File: src/rtl/led_mode_pkg.sv
// ---------------------------------------------------------------------------
// led_mode_pkg
//   Shared definitions for the LED mode controller: the 2-bit per-channel
//   mode encodings carried on the operate pins and held in each channel.
//   No ports; imported by led_mode_ctrl and led_pwm_channel.
// ---------------------------------------------------------------------------
package led_mode_pkg;

  localparam int MODE_W = 2;

  // Mode encodings. The all-zero value is OFF so that a cleared mode
  // register naturally leaves the LED dark.
  localparam logic [MODE_W-1:0] LED_OFF   = 2'b00;
  localparam logic [MODE_W-1:0] LED_ON    = 2'b01;
  localparam logic [MODE_W-1:0] LED_BLINK = 2'b10;
  localparam logic [MODE_W-1:0] LED_PWM   = 2'b11;

endpackage

File: src/rtl/led_pwm_channel.sv
// ---------------------------------------------------------------------------
// led_pwm_channel
//   One LED channel. Captures its mode and duty only at PWM period
//   boundaries, derives the lit state from the shared counters and
//   registers the polarity-corrected pin value.
// Ports
//   clk        in   system clock
//   rst_n      in   synchronous active-low reset
//   wrap       in   1-cycle strobe on the last tick of a PWM period
//   pwm_cnt    in   shared PWM position counter
//   blink_msb  in   MSB of the shared blink counter (blink phase)
//   op_s       in   synchronized 2-bit mode for this channel
//   duty       in   duty value for this channel
//   led        out  registered LED pin
// ---------------------------------------------------------------------------
module led_pwm_channel
  import led_mode_pkg::*;
#(
  parameter int PWM_W      = 8,
  parameter int ACTIVE_LOW = 0
) (
  input  logic              clk,
  input  logic              rst_n,
  input  logic              wrap,
  input  logic [PWM_W-1:0]  pwm_cnt,
  input  logic              blink_msb,
  input  logic [MODE_W-1:0] op_s,
  input  logic [PWM_W-1:0]  duty,
  output logic              led
);

  localparam logic OFF_LEVEL = (ACTIVE_LOW != 0);

  logic [MODE_W-1:0] mode_q;
  logic [PWM_W-1:0]  duty_q;
  logic              lit;

  // Mode and duty are only taken on the wrap edge, so a change can never
  // cut a PWM or blink pulse short partway through a period.
  always_ff @(posedge clk) begin
    if (!rst_n) begin
      mode_q <= LED_OFF;
      duty_q <= '0;
    end else if (wrap) begin
      mode_q <= op_s;
      duty_q <= duty;
    end
  end

  // Blink is lit during the low half of the blink phase; PWM is lit while
  // the period position is below the duty, so duty 0 is always dark and
  // the maximum duty still leaves one dark tick.
  always_comb begin
    lit = 1'b0;
    case (mode_q)
      LED_OFF:   lit = 1'b0;
      LED_ON:    lit = 1'b1;
      LED_BLINK: lit = ~blink_msb;
      LED_PWM:   lit = (pwm_cnt < duty_q);
      default:   lit = 1'b0;
    endcase
  end

  always_ff @(posedge clk) begin
    if (!rst_n) begin
      led <= OFF_LEVEL;
    end else begin
      led <= lit ^ OFF_LEVEL;
    end
  end

endmodule

File: src/rtl/led_mode_ctrl.sv
// ---------------------------------------------------------------------------
// led_mode_ctrl
//   Multi-channel LED driver: off / solid on / blink / PWM dim per channel.
//   Holds the operate-pin synchronizer and the time base (prescaler, PWM
//   position, blink counter) shared by every channel, so all channels'
//   PWM and blink edges are phase-aligned.
// Ports
//   clk      in   system clock (SB_HFOSC CLKHF)
//   rst_n    in   synchronous active-low reset
//   operate  in   2 bits per channel, ch i = operate[2i+1:2i]; asynchronous
//   duty     in   PWM_W bits per channel, ch i = duty[PWM_W*i +: PWM_W]
//   led      out  one registered LED pin per channel
// ---------------------------------------------------------------------------
module led_mode_ctrl
  import led_mode_pkg::*;
#(
  parameter int N_CH       = 2,
  parameter int PWM_W      = 8,
  parameter int PRESC      = 1,
  parameter int BLINK_W    = 8,
  parameter int ACTIVE_LOW = 0
) (
  input  logic                    clk,
  input  logic                    rst_n,
  input  logic [MODE_W*N_CH-1:0]  operate,
  input  logic [PWM_W*N_CH-1:0]   duty,
  output logic [N_CH-1:0]         led
);

  localparam int PRESC_W = (PRESC > 1) ? $clog2(PRESC) : 1;
  localparam logic [PRESC_W-1:0] PRESC_LAST = PRESC_W'(PRESC - 1);

  logic [MODE_W*N_CH-1:0] op_meta;
  logic [MODE_W*N_CH-1:0] op_s;
  logic [PRESC_W-1:0]     prescaler;
  logic [PWM_W-1:0]       pwm_cnt;
  logic [BLINK_W-1:0]     blink_cnt;
  logic                   tick;
  logic                   wrap;
  logic                   blink_msb;

  // The operate pins come from off-chip with no clock relationship, so each
  // bit passes through two flops before any channel looks at it.
  always_ff @(posedge clk) begin
    if (!rst_n) begin
      op_meta <= '0;
      op_s    <= '0;
    end else begin
      op_meta <= operate;
      op_s    <= op_meta;
    end
  end

  // With PRESC=1 the prescaler sits at 0 and every cycle is a tick.
  assign tick = (prescaler == PRESC_LAST);

  always_ff @(posedge clk) begin
    if (!rst_n) begin
      prescaler <= '0;
    end else if (tick) begin
      prescaler <= '0;
    end else begin
      prescaler <= prescaler + PRESC_W'(1);
    end
  end

  // wrap marks the last tick of a PWM period; it is the only moment the
  // channels may adopt new settings and the only time blink_cnt advances.
  assign wrap      = tick && (&pwm_cnt);
  assign blink_msb = blink_cnt[BLINK_W-1];

  always_ff @(posedge clk) begin
    if (!rst_n) begin
      pwm_cnt   <= '0;
      blink_cnt <= '0;
    end else begin
      if (tick) begin
        pwm_cnt <= pwm_cnt + PWM_W'(1);
      end
      if (wrap) begin
        blink_cnt <= blink_cnt + BLINK_W'(1);
      end
    end
  end

  for (genvar i = 0; i < N_CH; i++) begin : g_ch
    led_pwm_channel #(
      .PWM_W      (PWM_W),
      .ACTIVE_LOW (ACTIVE_LOW)
    ) u_ch (
      .clk       (clk),
      .rst_n     (rst_n),
      .wrap      (wrap),
      .pwm_cnt   (pwm_cnt),
      .blink_msb (blink_msb),
      .op_s      (op_s[MODE_W*i +: MODE_W]),
      .duty      (duty[PWM_W*i +: PWM_W]),
      .led       (led[i])
    );
  end

endmodule
File: config.mk
export PLATFORM = asap7
export DESIGN_NAME = led_mode_ctrl
export DESIGN_NICKNAME = d
export VERILOG_FILES = /design/src/rtl/led_mode_pkg.sv /design/src/rtl/led_pwm_channel.sv /design/src/rtl/led_mode_ctrl.sv
export SDC_FILE = /design/constraint.sdc
export NUM_CORES = 1
export LEC_CHECK = 0
export BUFFER_PORTS_ARGS = -buffer_cell BUFx4_ASAP7_75t_R
export CORE_MARGIN = 2
export CORE_UTILIZATION = 45
export CORNER = TC
export DETAILED_ROUTE_END_ITERATION = 16
export PLACE_DENSITY = 0.65
export SLEW_MARGIN = 20
export SYNTH_ARGS = -nofsm -noshare
export SYNTH_HDL_FRONTEND = slang
export SYNTH_SLANG_ARGS = --single-unit
File: constraint.sdc
# times in ps, capacitances in fF
create_clock -name clk -period 655 [get_ports clk]
set_input_delay 163.75 -clock clk [delete_from_list [all_inputs] [get_ports clk]]
set_output_delay 163.75 -clock clk [all_outputs]
set_load 2 [all_outputs]
File: asap7_excerpts/config.mk
# From asap7/config.mk (excerpt)
# A value set with ?= is a default, which the design's own settings replace.
export DONT_USE_CELLS          = *x1p*_ASAP7* *xp*_ASAP7*
export DONT_USE_CELLS          += SDF* ICG*
export IO_PLACER_H             ?= M4
export IO_PLACER_V             ?= M5
export PLACE_DENSITY ?= 0.60
export MIN_ROUTING_LAYER       ?= M2
export MIN_CLK_ROUTING_LAYER   ?= M4
export MAX_ROUTING_LAYER       ?= M7
File: asap7_excerpts/tech.lef
# From asap7/lef/asap7_tech_1x_201209.lef (excerpt)
LAYER M1
  TYPE ROUTING ;
  DIRECTION VERTICAL ;
  PITCH 0.036 ;
  WIDTH 0.018 ;
END M1
LAYER M2
  TYPE ROUTING ;
  DIRECTION HORIZONTAL ;
  WIDTH 0.018 ;
  PITCH 0.045 0.036 ;
END M2
LAYER M3
  TYPE ROUTING ;
  DIRECTION VERTICAL ;
  PITCH 0.036 ;
  WIDTH 0.018 ;
END M3
LAYER M4
  TYPE ROUTING ;
  DIRECTION HORIZONTAL ;
  PITCH 0.048 ;
  WIDTH 0.024 ;
END M4
LAYER M5
  TYPE ROUTING ;
  DIRECTION VERTICAL ;
  PITCH 0.048 ;
  WIDTH 0.024 ;
END M5
LAYER M6
  TYPE ROUTING ;
  DIRECTION HORIZONTAL ;
  PITCH 0.064 ;
  WIDTH 0.032 ;
END M6
LAYER M7
  TYPE ROUTING ;
  DIRECTION VERTICAL ;
  PITCH 0.064 ;
  WIDTH 0.032 ;
  TYPE ROUTING ;
  DIRECTION VERTICAL ;
END M7
# From asap7/lef/asap7sc7p5t_28_R_1x_220121a.lef (excerpt)
SITE asap7sc7p5t
  CLASS CORE ;
  SIZE 0.054 BY 0.270 ;
END asap7sc7p5t
File: asap7_excerpts/setRC.tcl
# From asap7/setRC.tcl (excerpt)
# kohm/um and fF/um, for estimates until the routed wires are extracted.
set_layer_rc -layer M2 -resistance 4.62311E-02 -capacitance 1.84542E-01
set_layer_rc -layer M3 -resistance 3.63251E-02 -capacitance 1.53955E-01
set_layer_rc -layer M4 -resistance 2.03083E-02 -capacitance 1.89434E-01
set_layer_rc -layer M5 -resistance 1.93005E-02 -capacitance 1.71593E-01
set_layer_rc -layer M6 -resistance 1.18619E-02 -capacitance 1.76146E-01
set_layer_rc -layer M7 -resistance 1.25311E-02 -capacitance 1.47030E-01
set_wire_rc -signal -resistance 3.23151E-02 -capacitance 1.73323E-01
set_wire_rc -clock -resistance 5.13971E-02 -capacitance 1.44549E-01
File: asap7_excerpts/cells.lib
/* An excerpt, not the whole library; the values are those that the flow read. It holds, for a
   selection of cell families, the type with the most total area after synthesis of the first run.
   Some cells of the worst setup path after synthesis of the first run are included. Some of that
   path's arcs have their delay table, with only the index points near the path's slews and loads.
   Of an arc's conditions, only those that set its delay on the path are kept. All files have the
   units and conditions of the first. Other cells, attributes and tables are omitted. */
/* asap7/lib/NLDM/asap7sc7p5t_INVBUF_RVT_TT_nldm_220122.lib.gz */
library (asap7sc7p5t_INVBUF_RVT_TT_nldm_211120) {
  delay_model : table_lookup;
  capacitive_load_unit (1,ff);
  leakage_power_unit : "1pW";
  time_unit : "1ps";
  voltage_unit : "1V";
  nom_temperature : 25;
  nom_voltage : 0.7;
  operating_conditions (PVT_0P7V_25C) {
    process : 1;
    temperature : 25;
    voltage : 0.7;
  }
  lu_table_template (delay_template_7x7_x1) {
    variable_1 : input_net_transition;
    variable_2 : total_output_net_capacitance;
  }
  cell (BUFx3_ASAP7_75t_R) {
    area : 0.08748;
    pin (Y) {
      direction : output;
      function : "A";
      max_capacitance : 92.16;
      timing () {
        related_pin : "A";
        timing_sense : positive_unate;
        timing_type : combinational;
        cell_fall (delay_template_7x7_x1) {
          index_1 ("10, 20, 40");
          index_2 ("2.88, 5.76");
          values ( \
            "20.5664, 24.3236", \
            "24.2364, 27.9728", \
            "30.5576, 34.4179" \
          );
        }
      }
    }
    pin (A) {
      direction : input;
      capacitance : 0.62959;
    }
  }
  cell (INVx2_ASAP7_75t_R) {
    area : 0.05832;
    pin (Y) {
      direction : output;
      function : "!A";
      max_capacitance : 92.16;
      timing () {
        related_pin : "A";
        timing_sense : negative_unate;
        timing_type : combinational;
        cell_fall (delay_template_7x7_x1) {
          index_1 ("20, 40, 80");
          index_2 ("1.44, 2.88, 5.76");
          values ( \
            "9.59509, 12.9774, 18.1067", \
            "12.5998, 17.2747, 24.2315", \
            "16.4394, 22.9061, 32.6405" \
          );
        }
      }
    }
    pin (A) {
      direction : input;
      capacitance : 1.19281;
    }
  }
}
/* asap7/lib/NLDM/asap7sc7p5t_OA_RVT_TT_nldm_211120.lib.gz */
library (asap7sc7p5t_OA_RVT_TT_nldm_211120) {
  cell (OA211x2_ASAP7_75t_R) {
    area : 0.11664;
    leakage_power () {
      value : 158.446;
    }
    pin (Y) {
      direction : output;
      function : "(A1 * B * C) + (A2 * B * C)";
      max_capacitance : 92.16;
    }
    pin (A1) {
      direction : input;
      capacitance : 0.488092;
    }
    pin (A2) {
      direction : input;
      capacitance : 0.516908;
    }
    pin (B) {
      direction : input;
      capacitance : 0.393812;
    }
    pin (C) {
      direction : input;
      capacitance : 0.404454;
    }
  }
}
/* asap7/lib/NLDM/asap7sc7p5t_SEQ_RVT_TT_nldm_220123.lib */
library (asap7sc7p5t_SEQ_RVT_TT_nldm_220123) {
  lu_table_template (delay_template_7x7) {
    variable_1 : input_net_transition;
    variable_2 : total_output_net_capacitance;
  }
  cell (DFFHQNx1_ASAP7_75t_R) {
    area : 0.2916;
    leakage_power () {
      value : 229.737;
    }
    pin (QN) {
      direction : output;
      function : "IQN";
      max_capacitance : 46.08;
      timing () {
        related_pin : "CLK";
        timing_sense : non_unate;
        timing_type : rising_edge;
        cell_rise (delay_template_7x7) {
          index_1 ("5, 10");
          index_2 ("0.72, 1.44, 2.88");
          values ( \
            "46.8856, 51.7585, 59.6949", \
            "48.6113, 53.4897, 61.4278" \
          );
        }
      }
    }
    pin (CLK) {
      direction : input;
      capacitance : 0.474736;
    }
    pin (D) {
      direction : input;
      capacitance : 0.558822;
    }
    ff (IQN,IQNN) {
      clocked_on : "CLK";
      next_state : "!D";
    }
  }
}
/* asap7/lib/NLDM/asap7sc7p5t_SIMPLE_RVT_TT_nldm_211120.lib.gz */
library (asap7sc7p5t_SIMPLE_RVT_TT_nldm_211120) {
  lu_table_template (delay_template_7x7_x1) {
    variable_1 : input_net_transition;
    variable_2 : total_output_net_capacitance;
  }
  cell (AND2x2_ASAP7_75t_R) {
    area : 0.08748;
    leakage_power () {
      value : 149.786;
    }
    pin (Y) {
      direction : output;
      function : "(A * B)";
      max_capacitance : 92.16;
      timing () {
        related_pin : "B";
        timing_sense : positive_unate;
        timing_type : combinational;
        cell_rise (delay_template_7x7_x1) {
          index_1 ("5, 10, 20");
          index_2 ("1.44, 2.88");
          values ( \
            "19.3874, 22.9997", \
            "21.042, 24.6474", \
            "24.0901, 27.6689" \
          );
        }
      }
    }
    pin (A) {
      direction : input;
      capacitance : 0.483326;
    }
    pin (B) {
      direction : input;
      capacitance : 0.526322;
    }
  }
  cell (NAND2x1_ASAP7_75t_R) {
    area : 0.08748;
    leakage_power () {
      value : 91.2355;
    }
    pin (Y) {
      direction : output;
      function : "(!A) + (!B)";
      max_capacitance : 46.08;
    }
    pin (A) {
      direction : input;
      capacitance : 0.990183;
    }
    pin (B) {
      direction : input;
      capacitance : 0.990331;
    }
  }
  cell (OR4x1_ASAP7_75t_R) {
    area : 0.10206;
    pin (Y) {
      direction : output;
      function : "(A) + (B) + (C) + (D)";
      max_capacitance : 46.08;
      timing () {
        related_pin : "C";
        timing_sense : positive_unate;
        timing_type : combinational;
        cell_fall (delay_template_7x7_x1) {
          index_1 ("5, 10, 20, 40");
          index_2 ("1.44, 2.88");
          values ( \
            "40.037, 46.6531", \
            "41.0928, 47.6996", \
            "43.1296, 49.7185", \
            "46.9748, 53.553" \
          );
        }
      }
    }
    pin (A) {
      direction : input;
      capacitance : 0.596175;
    }
    pin (B) {
      direction : input;
      capacitance : 0.551855;
    }
    pin (C) {
      direction : input;
      capacitance : 0.547777;
    }
    pin (D) {
      direction : input;
      capacitance : 0.567232;
    }
  }
  cell (XOR2x2_ASAP7_75t_R) {
    area : 0.16038;
    pin (Y) {
      direction : output;
      function : "(A * !B) + (!A * B)";
      max_capacitance : 92.16;
      timing () {
        related_pin : "B";
        timing_sense : negative_unate;
        timing_type : combinational;
        when : "A";
        cell_rise (delay_template_7x7_x1) {
          index_1 ("10, 20");
          index_2 ("1.44, 2.88, 5.76");
          values ( \
            "34.2749, 38.0655, 44.5554", \
            "37.7394, 41.5295, 48.0387" \
          );
        }
      }
    }
    pin (A) {
      direction : input;
      capacitance : 0.920837;
    }
    pin (B) {
      direction : input;
      capacitance : 0.972031;
    }
  }
}
# Cells and area after synthesis of the first run, for the excerpt's cell types
[synth_cell_usage]
columns = ["lib_cell", "n", "area_um2"]
rows = [
  ["DFFHQNx1", 47, 13.705],
  ["OA211x2", 24, 2.799],
  ["NAND2x1", 28, 2.449],
  ["AND2x2", 17, 1.487],
  ["XOR2x2", 4, 0.642],
  ["OR4x1", 1, 0.102],
  ["BUFx3", 1, 0.087],
  ["INVx2", 1, 0.058],
  ["types not in the excerpt (21)", 91, 8.267],
  ["total", 214, 29.597],
]

# Worst setup path after synthesis of the first run, arc by arc
# No wires, ideal clock.
[synth_path_start]
kind = "reg-to-reg"
launch_clk_at_ps = 0.0
[synth_arcs]
columns = ["lib_cell", "arc", "edges", "in_slew_ps", "load_cap_fF", "arc_delay_ps", "t_out_ps"]
rows = [
  ["DFFHQNx1", "CLK->QN", "rise->rise", 0.0, 2.70, 57.0, 57.0],
  ["INVx2", "A->Y", "rise->fall", 35.6, 1.02, 10.7, 67.7],
  ["OR5x1", "B->Y", "fall->fall", 11.4, 3.39, 55.5, 123.2],
  ["OR5x1", "E->Y", "fall->fall", 34.8, 0.63, 50.2, 173.4],
  ["BUFx3", "A->Y", "fall->fall", 15.7, 3.91, 24.0, 197.4],
  ["OR4x1", "C->Y", "fall->fall", 13.6, 1.50, 42.1, 239.5],
  ["XOR2x2", "B->Y", "fall->rise", 19.8, 0.53, 35.3, 274.8],
  ["AND2x2", "B->Y", "rise->rise", 9.0, 0.56, 18.5, 293.3],
]
[synth_path_end]
t_arrival_ps = 293.3
required_ps = 637.7
slack_ps = 344.4

==> results.txt, run 1 <==
* Clock buffers created by TritonCTS: 5
- The clock passes through at most 2 buffers.
- In this run the remaining antenna-violating nets after routing total 0.
- DR pass1 iterations: 2
* LEAKAGE: between 0.03 and 0.04 uW
* Final estimated routing congestion in global placement: between 0.5 and 0.6
* Arrival time reported for the critical path endpoint: 453 ps
* Min Tclk post-route: about 410 ps
- In the routed design, unresolved DRC markers number 0.
* # hold bufs at CTS: 0
* I/O Pins: 24
- The worst setup path is launched from a flip-flop.
- Cell area after synthesis: approximately 30 sq um
- Most common cell after layout, fill and taps aside: DFFHQNx1
- Result of the run: completed
- Final #Nets: roughly 250
* Peak Freq: about 2400 MHz
- For this block, the via count after detailed routing is approximately 1800.
- The finished layout holds between 200 and 300 standard cells, fillers aside.
- Global routing M4 resource utilization: 0.0172
- Clock tree from TritonCTS: built
- The startpoint identified for the worst hold timing path is op_meta[3].
* Remaining global-route overflow: 0
- In this run the worst setup path begins at pwm_cnt[2].
* Wire length of the first global-routing pass: 737 um
- Setup repair after global routing left no endpoint under its margin.
- In the final layout, the share of cells above drive strength 1 is 0.414.
- Dividing the synthesized area by the synthesized cell count gives about 0.14 sq um.
- Max_slew headroom: 0.337
* Post-synthesis register bit count: 47
- Yosys attributes the largest share of cell area to DFFHQNx1, OA211x2, NAND2x1.
* Final routed wirelength across all metal layers: about 440 um
* Post-Syn Instances: 214
* Final worst-path cycle share: 0.626
* Net count of the mapped netlist: roughly 240
* Clk sinks: 47
* TNS Setup: 0 ps
- In the global route stage, overall resource usage came out at 0.0376.
- The number of global-route vias before repair was between 1500 and 2000.
* Core Rows: 29
- GRT M3 Usage: 0.0675
- The setup path with the least slack is of type reg2reg.
- Entering global routing, the biggest net connects 48 pins.
- Iteration-0 DRC count of the detailed router: 68
- STA classifies the critical path endpoint as a flip-flop.
- For flop-to-flop paths, the worst setup slack is ~250 ps.
- In the routed layout, each cell is associated on average with a via count of a little over 6.
- M2 demand-to-capacity share in global routing: 0.0844
- Endpoints failing hold: 0
- # fillers: ~330
- Buffers inserted during post-CTS setup optimization: 0
* Input/output buffers: 23
- R2R Path Start: pwm_cnt[2]
* Average detailed-routed wire length per instance: approximately 1.5 um
* Required arrival time at the worst endpoint: roughly 700 ps
- The synthesized netlist contains 29 unique library cells.
* Max-cap viol count: 0
- The max-slew violation count is 0.
* Slew at the pin closest to its max-slew limit: roughly 210 ps
- Starting Density: 0.470
- DP Wirelength: roughly 320 um
- Of the synthesized area, sequential elements account for 0.463.
- Clock-pin transition on the worst setup and hold timing paths: ~43 ps
* Setup violation total in the final timing report: 0
- CTS root buffer: BUFx2
* Commonest non-fill, non-tap cells in the layout: DFFHQNx1, NAND2x1, OA211x2
- Ratio of total power to cell area: about 4300 nW/um^2
* Number of H-tree branching levels: 2
- Cell count after placement: 283
- The clock arrives with 6.28 ps of skew.
- Synthesis warning total: 1
- The worst-case IR drop observed on VDD is a little over 900 uV.
* Type of the tightest min-delay check: reg2reg
- In this run, post-CTS repair resized a total of 0 instances.
- Die Height: between 10 and 15 um
* Final antenna diode count: 0
- Cell type with the largest total area after synthesis: DFFHQNx1
* P&R area growth vs syn: 13.2%
- Core region area: 63.0 sq um
- The die covers 147 sq um.
* Global-route layer with the greatest usage: M2
- Insertion delay to the later sink of the worst-skew pair: about 56 ps
* Die span in x: about 12 um
- Post-synth top area share: 0.463
- Along the worst path, the maximum fanout reaches 27.
## flip-flops by register name, indices dropped and copies added (netlist names)
signal            cells
op_s                  4
g_ch.u_ch.duty_q     16
g_ch.u_ch.mode_q      4
g_ch.u_ch.led         2
op_meta               4
pwm_cnt               8
blink_cnt             8
prescaler             1
## synth_stat cells
cell       n
BUFx3      1
AND2x2    17
INVx2      1
BUFx6f     2
AO221x1    2
OA22x2     2
NAND2x1   28
AO21x1     3
AO22x1     2
OR3x1     10
OR2x2      4
OR4x1      1
OA21x2     1
OAI21x1    4
AOI21x1    1
AOI211x1   1
AND3x1    11
AO222x2    1
AND3x2     1
XNOR2x2    6
BUFx2     10
DFFHQNx1  47
MAJx2      3
XOR2x2     4
TIELOx1    1
OA222x2    1
INVx1     23
OR5x1      2
OA211x2   24
## report_power, final
group | total [uW] | leakage [uW] | internal (uW) | switching (uW)
registers | 85.7 | 0.0104 | 85.0 | 0.646
logic | 7.21 | 0.0207 | 4.55 | 2.64
clock network | 50.4 | 0.00113 | 23.6 | 26.8
total | 143 | 0.0322 | 113 | 30.1
## critical path, stage by stage (launching register included)
cell and delay (ps):
DFFHQNx1 70, OR5x1 66, OR5x1 130, BUFx3 72, NAND2x1 22, OA211x2 29
## layer usage
layer  vias up  routed length [um]
M1         751                   -
M2         928                 198
M3          53                 196
M4          18                  28
M5           0                  21
M6           0                   0
M7           -                   0
## logic make-up (layout without fill, tap and decap cells)
| kind of cell | count (synthesis) | in the layout | synth area share |
|---|---|---|---|
| compound gates | 42 | 42 | 0.173 |
| xor+xnor | 10 | 10 | 0.0542 |
| fa+ha+maj | 3 | 3 | 0.0133 |
| buf+inv | 37 | 55 | 0.0734 |
| flops | 47 | 47 | 0.463 |
| other cells | 1 | 1 | 0.00148 |
| simple gates | 74 | 74 | 0.222 |
## area by class of cell
cell class,instances,area [sq um],share of cell area
Tap cell,58,1.69,0.0505
Sequential cell,47,13.7,0.409
Tie cell,1,0.0437,0.00131
Timing Repair Buffer,24,2.43,0.0727
Multi-Input combinational cell,129,13.7,0.408
Clock inverter,1,0.0729,0.00218
Clock buffer,6,0.802,0.0239
Inverter,24,1.06,0.0318
## metrics by stage
stage | hold slack (ps) | setup slack [ps] | total power (uW) | util | area, sq um
floorplan | 60.3 | 344 | 93.4 | - | 29.6
global placement | 60.6 | 254 | 96.9 | 0.518 | 32.6
detailed placement | 61.4 | 249 | 96.9 | 0.518 | 32.6
CTS | 59.7 | 247 | 144 | 0.532 | 33.5
global route | 62.0 | 233 | 147 | 0.532 | 33.5
finish | 59.3 | 245 | 143 | 0.532 | 33.5
## path summary, 6_finish.rpt
| kind | cells after the start | to |
|---|---|---|
| worst max-delay path | 5 | g_ch[1].u_ch.duty_q[0] |
| worst min-delay path | 2 | op_s[3] |
| worst max register to register | 5 | g_ch[1].u_ch.duty_q[0] |
| worst min register to register | 2 | op_s[3] |
Note: power is estimated with default switching activity, not from simulation.
==> inputs of run 2 (changes only) <==
--- a/config.mk
+++ b/config.mk
@@ -5,12 +5,12 @@
 export SDC_FILE = /design/constraint.sdc
 export NUM_CORES = 1
 export LEC_CHECK = 0
+export ABC_AREA = 1
 export BUFFER_PORTS_ARGS = -buffer_cell BUFx4_ASAP7_75t_R
 export CORE_MARGIN = 2
 export CORE_UTILIZATION = 45
 export CORNER = TC
 export DETAILED_ROUTE_END_ITERATION = 16
-export PLACE_DENSITY = 0.65
 export SLEW_MARGIN = 20
 export SYNTH_ARGS = -nofsm -noshare
 export SYNTH_HDL_FRONTEND = slang
==> constraint.sdc (replaced) <==
# times in ps, capacitances in fF
create_clock -name clk -period 394 [get_ports clk]
set_input_delay 98.5 -clock clk [delete_from_list [all_inputs] [get_ports clk]]
set_output_delay 98.5 -clock clk [all_outputs]
set_load 2 [all_outputs]
==> run 2 against run 1 <==
Total power grew 62%; synthesized area grew 33%; critical path depth grew 3; clock power grew 44%; setup slack lost 150 ps; clock skew shrank 0.28 ps; sequential power grew 67%; global-route usage grew 0.63 points; count of clock-buffer cells in the layout grew 2; combinational power grew 140%; via count grew 26%; sequential cell count is the same.
==> results.txt, run 2 <==
- Final ANT Viol Nets: 0 (unchanged)
- Vias in the first global route: 2243 (was 1659)
* Post-synthesis register bit count: 47 (unchanged)
- Slew at the pin closest to its max-slew limit: 124 ps (was 212 ps)
- The clock tree root driver cell was BUFx2 (unchanged).
* Max Used Layer: M5 (unchanged)
* Largest stage delay on the critical path: 85 ps (was 130 ps)
- Type of the setup path with the least slack: reg2reg (unchanged)
* Iteration-0 DRC count of the detailed router: 29 (was 68)
- Post-synth top area share: 0.349 (was 0.463)
- The critical path buffer and inverter count is 2 (was 1).
- The CTS clock-pin slew for the worst setup and hold paths was 41 ps (was 43 ps).
* Number of H-tree branching levels: 2 (unchanged)
* Die span in x: 13.3 um (was 12.1 um)
- Cell type with the largest total area after synthesis: DFFHQNx1 (unchanged)
- Biggest register: g_ch.u_ch.duty_q (unchanged)
- Fraction of final layout cells sized beyond drive strength 1: 0.284 (was 0.414)
- The share of flip-flops with an asynchronous set or reset after synthesis is 0 (unchanged).
* Register-to-register path setup slack: 95 ps (was 245 ps)
- P&R area growth vs syn: 9.53% (was 13.2%)
- Most common cell after layout, fill and taps aside: DFFHQNx1 (unchanged)
* Residual DRC: 0 (unchanged)
- The sum of routed wire length over all layers was 596 um (was 444 um).
- The data required time of the worst path was 449 ps (was 698 ps).
- Primary flip-flop cell chosen by synthesis mapping: DFFHQNx1 (unchanged)
* CP max FO: 12 (was 27)
- Highest ir drop seen on vdd: 1600 uV (was 914 uV)
- Flip-flop count of the largest register after layout: 16 (unchanged)
* Unrepaired setup endpoints after global routing: no (unchanged)
* Synth area leaders: DFFHQNx1, AOI21x1, OAI21x1 (was DFFHQNx1, OA211x2, NAND2x1)
* Remaining global-route overflow: 0 (unchanged)
* Synth Area per Inst: 0.132 sq um (was 0.138 sq um)
- The global placer's final weighted congestion came to 0.517 (was 0.528).
- The final-report setup violation count was 0 (unchanged).
* Final antenna diode count: 0 (unchanged)
* Input/output buffers: 23 (unchanged)
- Post-Syn Instances: 298 (was 214)
- Count of final max-slew check failures: 0 (unchanged)
- Final #Nets: 338 (was 254)
- The count of placed standard cells in the final layout, fillers left out was 385 (was 290).
- Cell area after synthesis: 39.3 sq um (was 29.6 sq um)
- The effective utilization at floorplan came to 0.461 (was 0.470).
- Critical path cell sequence: INVx4 > NAND3x2 > NOR3x2 > NAND3x2 > NOR2x2 > BUFx3 > NAND2x2 > AOI21x1 (was OR5x1 > OR5x1 > BUFx3 > NAND2x1 > OA211x2)
- Arrival time reported for the critical path endpoint: 354 ps (was 453 ps)
* Core Rows: 34 (was 29)
- The sum of M4 wire segment lengths after detailed routing came to 29 um (was 28 um).
* Maximum clock insertion buffer count: 2 (unchanged)
- Wire length of the first global-routing pass: 1.03 mm (was 737 um)
- Leading registers by flop count: g_ch.u_ch.duty_q x16, blink_cnt x8, pwm_cnt x8 (unchanged)
- The count of max-cap constraint violations came to 0 (unchanged).
* M2 Routed Length: 254 um (was 198 um)
* Clk sinks: 47 (unchanged)
* Min Tclk post-route: 299 ps (was 410 ps)
* Die Height: 13.3 um (was 12.1 um)
* TNS Setup: 0 ps (unchanged)
* Clock tree from TritonCTS: built (unchanged)
- The average wire length per cell after detail routing is 1.55 um (was 1.53 um).
* Die area: 178 sq um (was 147 sq um)
- The iteration count of the initial detailed-routing pass is 2 (unchanged).
- The net count after synthesis is 320 (was 236).
* Post-layout instance area: 43.1 sq um (was 33.5 sq um)
- Critical Path End Type: flip-flop (unchanged)
* Leading post-synthesis cells by instance count: DFFHQNx1, INVx1, NAND2x1 (was DFFHQNx1, NAND2x1, OA211x2)
- The top-level port count was 24 (unchanged).
- LEAKAGE: 0.0395 uW (was 0.0322 uW)
* Synthesis warning total: 1 (unchanged)
- Multi-input logic area: 21.6 sq um (was 13.7 sq um)
- Buffers inserted during post-CTS setup optimization: 0 (unchanged)
* Unique masters post-synth: 27 (was 29)
- The routed wire length on M3 is 295 um (was 196 um).
- Post-Route Skew: 6.00 ps (was 6.28 ps)
* Core region area: 85.3 sq um (was 63.0 sq um)
- Overall Global Routing Usage: 0.0439 (was 0.0376)
* Area of all sequential standard cells: 13.7 sq um (unchanged)
- The share of the yosys chip area belonging to registers is 0.349 (was 0.463).
* Maximum number of pins on one net before global-route repair: 30 (was 48)
- # hold bufs at CTS: 0 (unchanged)
- # fillers: 464 (was 334)
- Commonest non-fill, non-tap cells in the layout: DFFHQNx1, INVx1, NAND2x1 (was DFFHQNx1, NAND2x1, OA211x2)
* Cell count after placement: 377 (was 283)
- The class of the tightest hold or removal check is reg2reg (unchanged).
* Endpoints failing hold: 0 (unchanged)
- Most common cell in the netlist: DFFHQNx1 (unchanged)
- The cell with the most instances on the worst path is NAND3x2 (was OR5x1).
- The type of element launching the critical path is a flip-flop (unchanged).
* Max_slew headroom: 0.611 (was 0.337)
- The via density per instance is 5.73 (was 6.03).
* Result of the run: completed (unchanged)
- Final worst-path cycle share: 0.758 (was 0.626)
- The post-placement cell area came to 42.3 sq um (was 32.6 sq um).
- The count of instances resized after the clock tree is built is 0 (unchanged).
* Peak Freq: 3350 MHz (was 2440 MHz)
- The library cell contributing the largest single delay on the critical path is DFFHQNx1 (was OR5x1).
- Vias: 2206 (was 1750)
* DP Wirelength: 450 um (was 324 um)
- Crit path max-delay family: simple AND/OR/NAND/NOR gates (unchanged)
- Tot Pwr: 233 uW (was 143 uW)
- Ratio of total power to cell area: 5410 nW/um^2 (was 4280 nW/um^2)
- Insertion delay to the later sink of the worst-skew pair: 56 ps (about the same)
- Clock buffers created by TritonCTS: 5 (unchanged)
==> run 2: cell families (layout without fill, tap and decap cells) <==
logic type / count (synthesis) / after routing / synth area share
AND/OR/NAND/NOR: 96 / 96 / 0.270
AO/OA/AOI/OAI: 70 / 70 / 0.205
buffers and inverters: 64 / 83 / 0.100
flip-flops: 47 / 47 / 0.349
XOR/XNOR: 12 / 12 / 0.0490
adder cells (fa/ha/maj): 8 / 8 / 0.0267
other: 1 / 1 / 0.00111
==> run 2: worst reg2reg max path: cells and delay by family, from the launching register on <==
kind | cells | stage delay [ps]
AOI/OAI and AO/OA | 1 | 11
buffers and inverters | 2 | 75
DFF | 1 | 85
and+or+nand+nor | 5 | 127
==> run 2: power by group <==
group | leakage, uW | internal [uW] | switching, uW
combinational | 0.0283 | 7.34 | 10.0
sequential | 0.0104 | 141 | 1.67
clock | 0.000784 | 28.5 | 44.0
total | 0.0395 | 177 | 55.7
==> run 2: final timing paths <==
check	start	cells after the start	end
setup / recovery	pwm_cnt[3]	8	g_ch[0].u_ch.duty_q[1]
hold / removal	op_meta[2]	1	op_s[2]
setup reg to reg	pwm_cnt[3]	8	g_ch[0].u_ch.duty_q[1]
hold reg to reg	op_meta[2]	1	op_s[2]
==> run 2: layout make-up <==
type,count,area share
clock buffer,8,0.0166
inverter,47,0.0498
multi-input combinational,186,0.502
sequential,47,0.318
tap,68,0.0461
tie,1,0.00102
timing repair buffer,28,0.0660
==> run 2: routing by layer <==
layer	GRT usage	vias to the layer above
M7	0	-
M6	0	0
M5	0.0138	0
M4	0.0153	20
M3	0.0890	53
M2	0.0946	1173
M1	-	960
==> run 2: per-stage QoR <==
stage / utilization / worst slack, ps / hold WS, ps
4_1_cts: 0.505 / 95.5 / 48.8
5_1_grt: 0.505 / 82.5 / 50.4
2_1_floorplan: - / 133 / 48.8
6_report: 0.505 / 95.2 / 47.8
3_5_place_dp: 0.497 / 102 / 49.5
3_3_place_gp: 0.497 / 104 / 49.4
==> inputs of run 3 (changes only) <==
--- a/config.mk
+++ b/config.mk
@@ -11,6 +11,7 @@
 export CORE_UTILIZATION = 45
 export CORNER = TC
 export DETAILED_ROUTE_END_ITERATION = 16
+export PLACE_DENSITY = 0.67
 export SLEW_MARGIN = 20
 export SYNTH_ARGS = -nofsm -noshare
 export SYNTH_HDL_FRONTEND = slang
==> constraint.sdc (replaced) <==
# times in ps, capacitances in fF
create_clock -name clk -period 250 [get_ports clk]
set_input_delay 62.5 -clock clk [delete_from_list [all_inputs] [get_ports clk]]
set_output_delay 62.5 -clock clk [all_outputs]
set_load 2 [all_outputs]
==> run 3 against run 2 <==
Sequential cell count did not move; fmax rose by 24%; hold slack got worse by 26 ps; via count rose by 5.2%; combinational power rose by 72%; count of clock-buffer cells in the layout fell by 2; setup slack got worse by 87 ps; critical endpoint is now pwm_cnt[5]; largest power group unchanged.
==> results.txt, run 3 (synthesis results as in run 2) <==
- Maximum number of pins on one net before global-route repair: 21 (was 30)
* Crit path max-delay family: simple AND/OR/NAND/NOR gates (unchanged)
- The via density per instance is 5.76 (was 5.73).
- The number of core rows came to 34 (unchanged).
* Final routed wirelength across all metal layers: 601 um (was 596 um)
- Residual DRC: 0 (unchanged)
* CP startpoint kind: flip-flop (unchanged)
- Overall Global Routing Usage: 0.0431 (was 0.0439)
* Setup violation total in the final timing report: 0 (unchanged)
- The count of instances resized after the clock tree is built came to 0 (unchanged).
- The die boundary width came to 13.3 um (unchanged).
- Slowest CP cell: DFFHQNx2 (was DFFHQNx1)
- The worst hold slack was 21.4 ps (was 47.8 ps).
- The total via count after detailed routing is 2320 (was 2206).
- Commonest non-fill, non-tap cells in the layout: DFFHQNx1, INVx1, NAND2x1 (unchanged).
- The core footprint is 85.3 sq um (unchanged).
- DR pass1 iterations: 2 (unchanged)
- Type of the setup path with the least slack: reg2reg (unchanged)
- Required arrival time at the worst endpoint: 296 ps (was 449 ps)
- The peak fanout along the critical path was 4 (was 12).
- Final antenna diode count: 0 (unchanged)
- The average wire length per cell after detail routing was 1.49 um (was 1.55 um).
* Max_slew headroom: 0.724 (was 0.611)
* Input/output buffers: 23 (unchanged)
- The clock tree root driver cell is BUFx2 (unchanged).
- The highest cell delay on the worst timing path was 75 ps (was 85 ps).
- The effective utilization at floorplan was 0.461 (unchanged).
- The critical path buffer and inverter count came to 2 (unchanged).
* P&R area growth vs syn: 14.0% (was 9.53%)
* Remaining global-route overflow: 0 (unchanged)
- Insertion delay to the later sink of the worst-skew pair: 58 ps (was 56 ps)
* Unrepaired setup endpoints after global routing: no (unchanged)
- Clk sinks: 47 (unchanged)
* Endpoints failing hold: 0 (unchanged)
- The die area is 178 sq um (unchanged).
- Number of H-tree branching levels: 2 (unchanged)
* Post-Route Skew: 5.98 ps (was 6.00 ps)
* Slew at the pin closest to its max-slew limit: 88.3 ps (was 124 ps)
- The max-slew violation count was 0 (unchanged).
- The count of max-cap constraint violations is 0 (unchanged).
- # fillers: 475 (was 464)
- The global placer's final weighted congestion is 0.541 (was 0.517).
- The CTS clock-pin slew for the worst setup and hold paths came to 47 ps (was 41 ps).
* Final worst-path cycle share: 0.966 (was 0.758)
- Maximum clock insertion buffer count: 2 (unchanged)
- Iteration-0 DRC count of the detailed router: 43 (was 29)
- DP Wirelength: 470 um (was 450 um)
- The class of the tightest hold or removal check is in2reg (was reg2reg).
- The area used by sequential logic in the layout was 13.7 sq um (about the same).
* LEAKAGE: 0.0435 uW (was 0.0395 uW)
- The final layout net count came to 356 (was 338).
* Layout Utilization: 0.525 (was 0.505)
- Vias in the first global route: 2325 (was 2243)
- Most common cell after layout, fill and taps aside: DFFHQNx1 (unchanged)
- Critical path cell sequence: BUFx3 > OR4x1 > NOR2x1 > INVx1 > NAND2x1 > AND3x1 (was INVx4 > NAND3x2 > NOR3x2 > NAND3x2 > NOR2x2 > BUFx3 > NAND2x2 > AOI21x1).
* Fraction of final layout cells sized beyond drive strength 1: 0.328 (was 0.284)
- Result of the run: completed (unchanged)
- The post-route antenna net violation count came to 0 (unchanged).
* Clock buffers created by TritonCTS: 5 (unchanged)
* Biggest register: g_ch.u_ch.duty_q (unchanged)
* Peak Freq: 4140 MHz (was 3350 MHz)
- Arrival time reported for the critical path endpoint: 287 ps (was 354 ps)
* Ratio of total power to cell area: 8320 nW/um^2 (was 5410 nW/um^2)
- The minimum clock period was 241 ps (was 299 ps).
* Critical Path End Type: flip-flop (unchanged)
- The area occupied by multi-input gates came to 21.6 sq um (unchanged).
- Die Height: 13.3 um (unchanged)
* Clock tree from TritonCTS: built (unchanged)
* Flip-flop count of the largest register after layout: 16 (unchanged)
- The wire length of the first global-routing pass came to 1.02 mm (was 1.03 mm).
- I/O Pins: 24 (unchanged)
- Leading registers by flop count: g_ch.u_ch.duty_q x16, blink_cnt x8, pwm_cnt x8 (unchanged)
- The maximum resistive drop on vdd was 2510 uV (was 1600 uV).
-- run 3: final timing paths --
check / depth (start not counted) / to / slack, ps / start
setup / recovery: 6 / pwm_cnt[5] / 9 / pwm_cnt[3]
setup reg to reg: 6 / pwm_cnt[5] / 9 / pwm_cnt[3]
hold / removal: 2 / op_meta[2] / 21 / operate[2]
hold reg to reg: 1 / op_s[1] / 43 / op_meta[1]
-- run 3: area by class of cell --
| class | instances | area share |
|---|---|---|
| Sequential cell | 47 | 0.307 |
| Inverter | 47 | 0.0478 |
| Timing Repair Buffer | 46 | 0.101 |
| Clock buffer | 6 | 0.0127 |
| Tap cell | 68 | 0.0443 |
| Clock inverter | 2 | 0.00390 |
| Multi-Input combinational cell | 186 | 0.483 |
| Tie cell | 1 | 0.000976 |
-- run 3: timing repair --
| item | in CTS | in global routing |
|---|---|---|
| setup buffers | 0 | 4 |
| hold buffers | 0 | 0 |
| setup endpoints to repair | 0 | 1 |
-- run 3: layer usage --
metal	routed length (um)	track usage
M2	250	0.0896
M3	298	0.0886
M4	21	0.0113
M5	31	0.0195
M6	0	0
M7	0	0
-- run 3: power breakdown --
group | switching, uW | leakage, uW | internal (uW)
clock | 77.0 | 0.000853 | 41.7
combinational | 16.9 | 0.0322 | 13.1
sequential | 1.77 | 0.0105 | 223
total | 95.6 | 0.0435 | 277
-- run 3: stage by stage --
step	instance area, sq um	std cells	setup WS (ps)	total power, uW	TNS (ps)
final	44.8	403	8.54	373	0
after global routing	44.8	403	0.516	383	0
after CTS	44.5	399	7.43	375	0
after detailed placement	43.7	391	12.2	265	0
after global placement	43.7	391	13.5	265	0
after floorplan	39.4	298	-6.31	251	-97.0
-- run 3: worst reg2reg max path, delay by kind of cell, from the launching register on --
kind                   cells  stage delay [ps]
buffers and inverters      2               47
AND/OR/NAND/NOR            4              109
flip-flops                 1               75
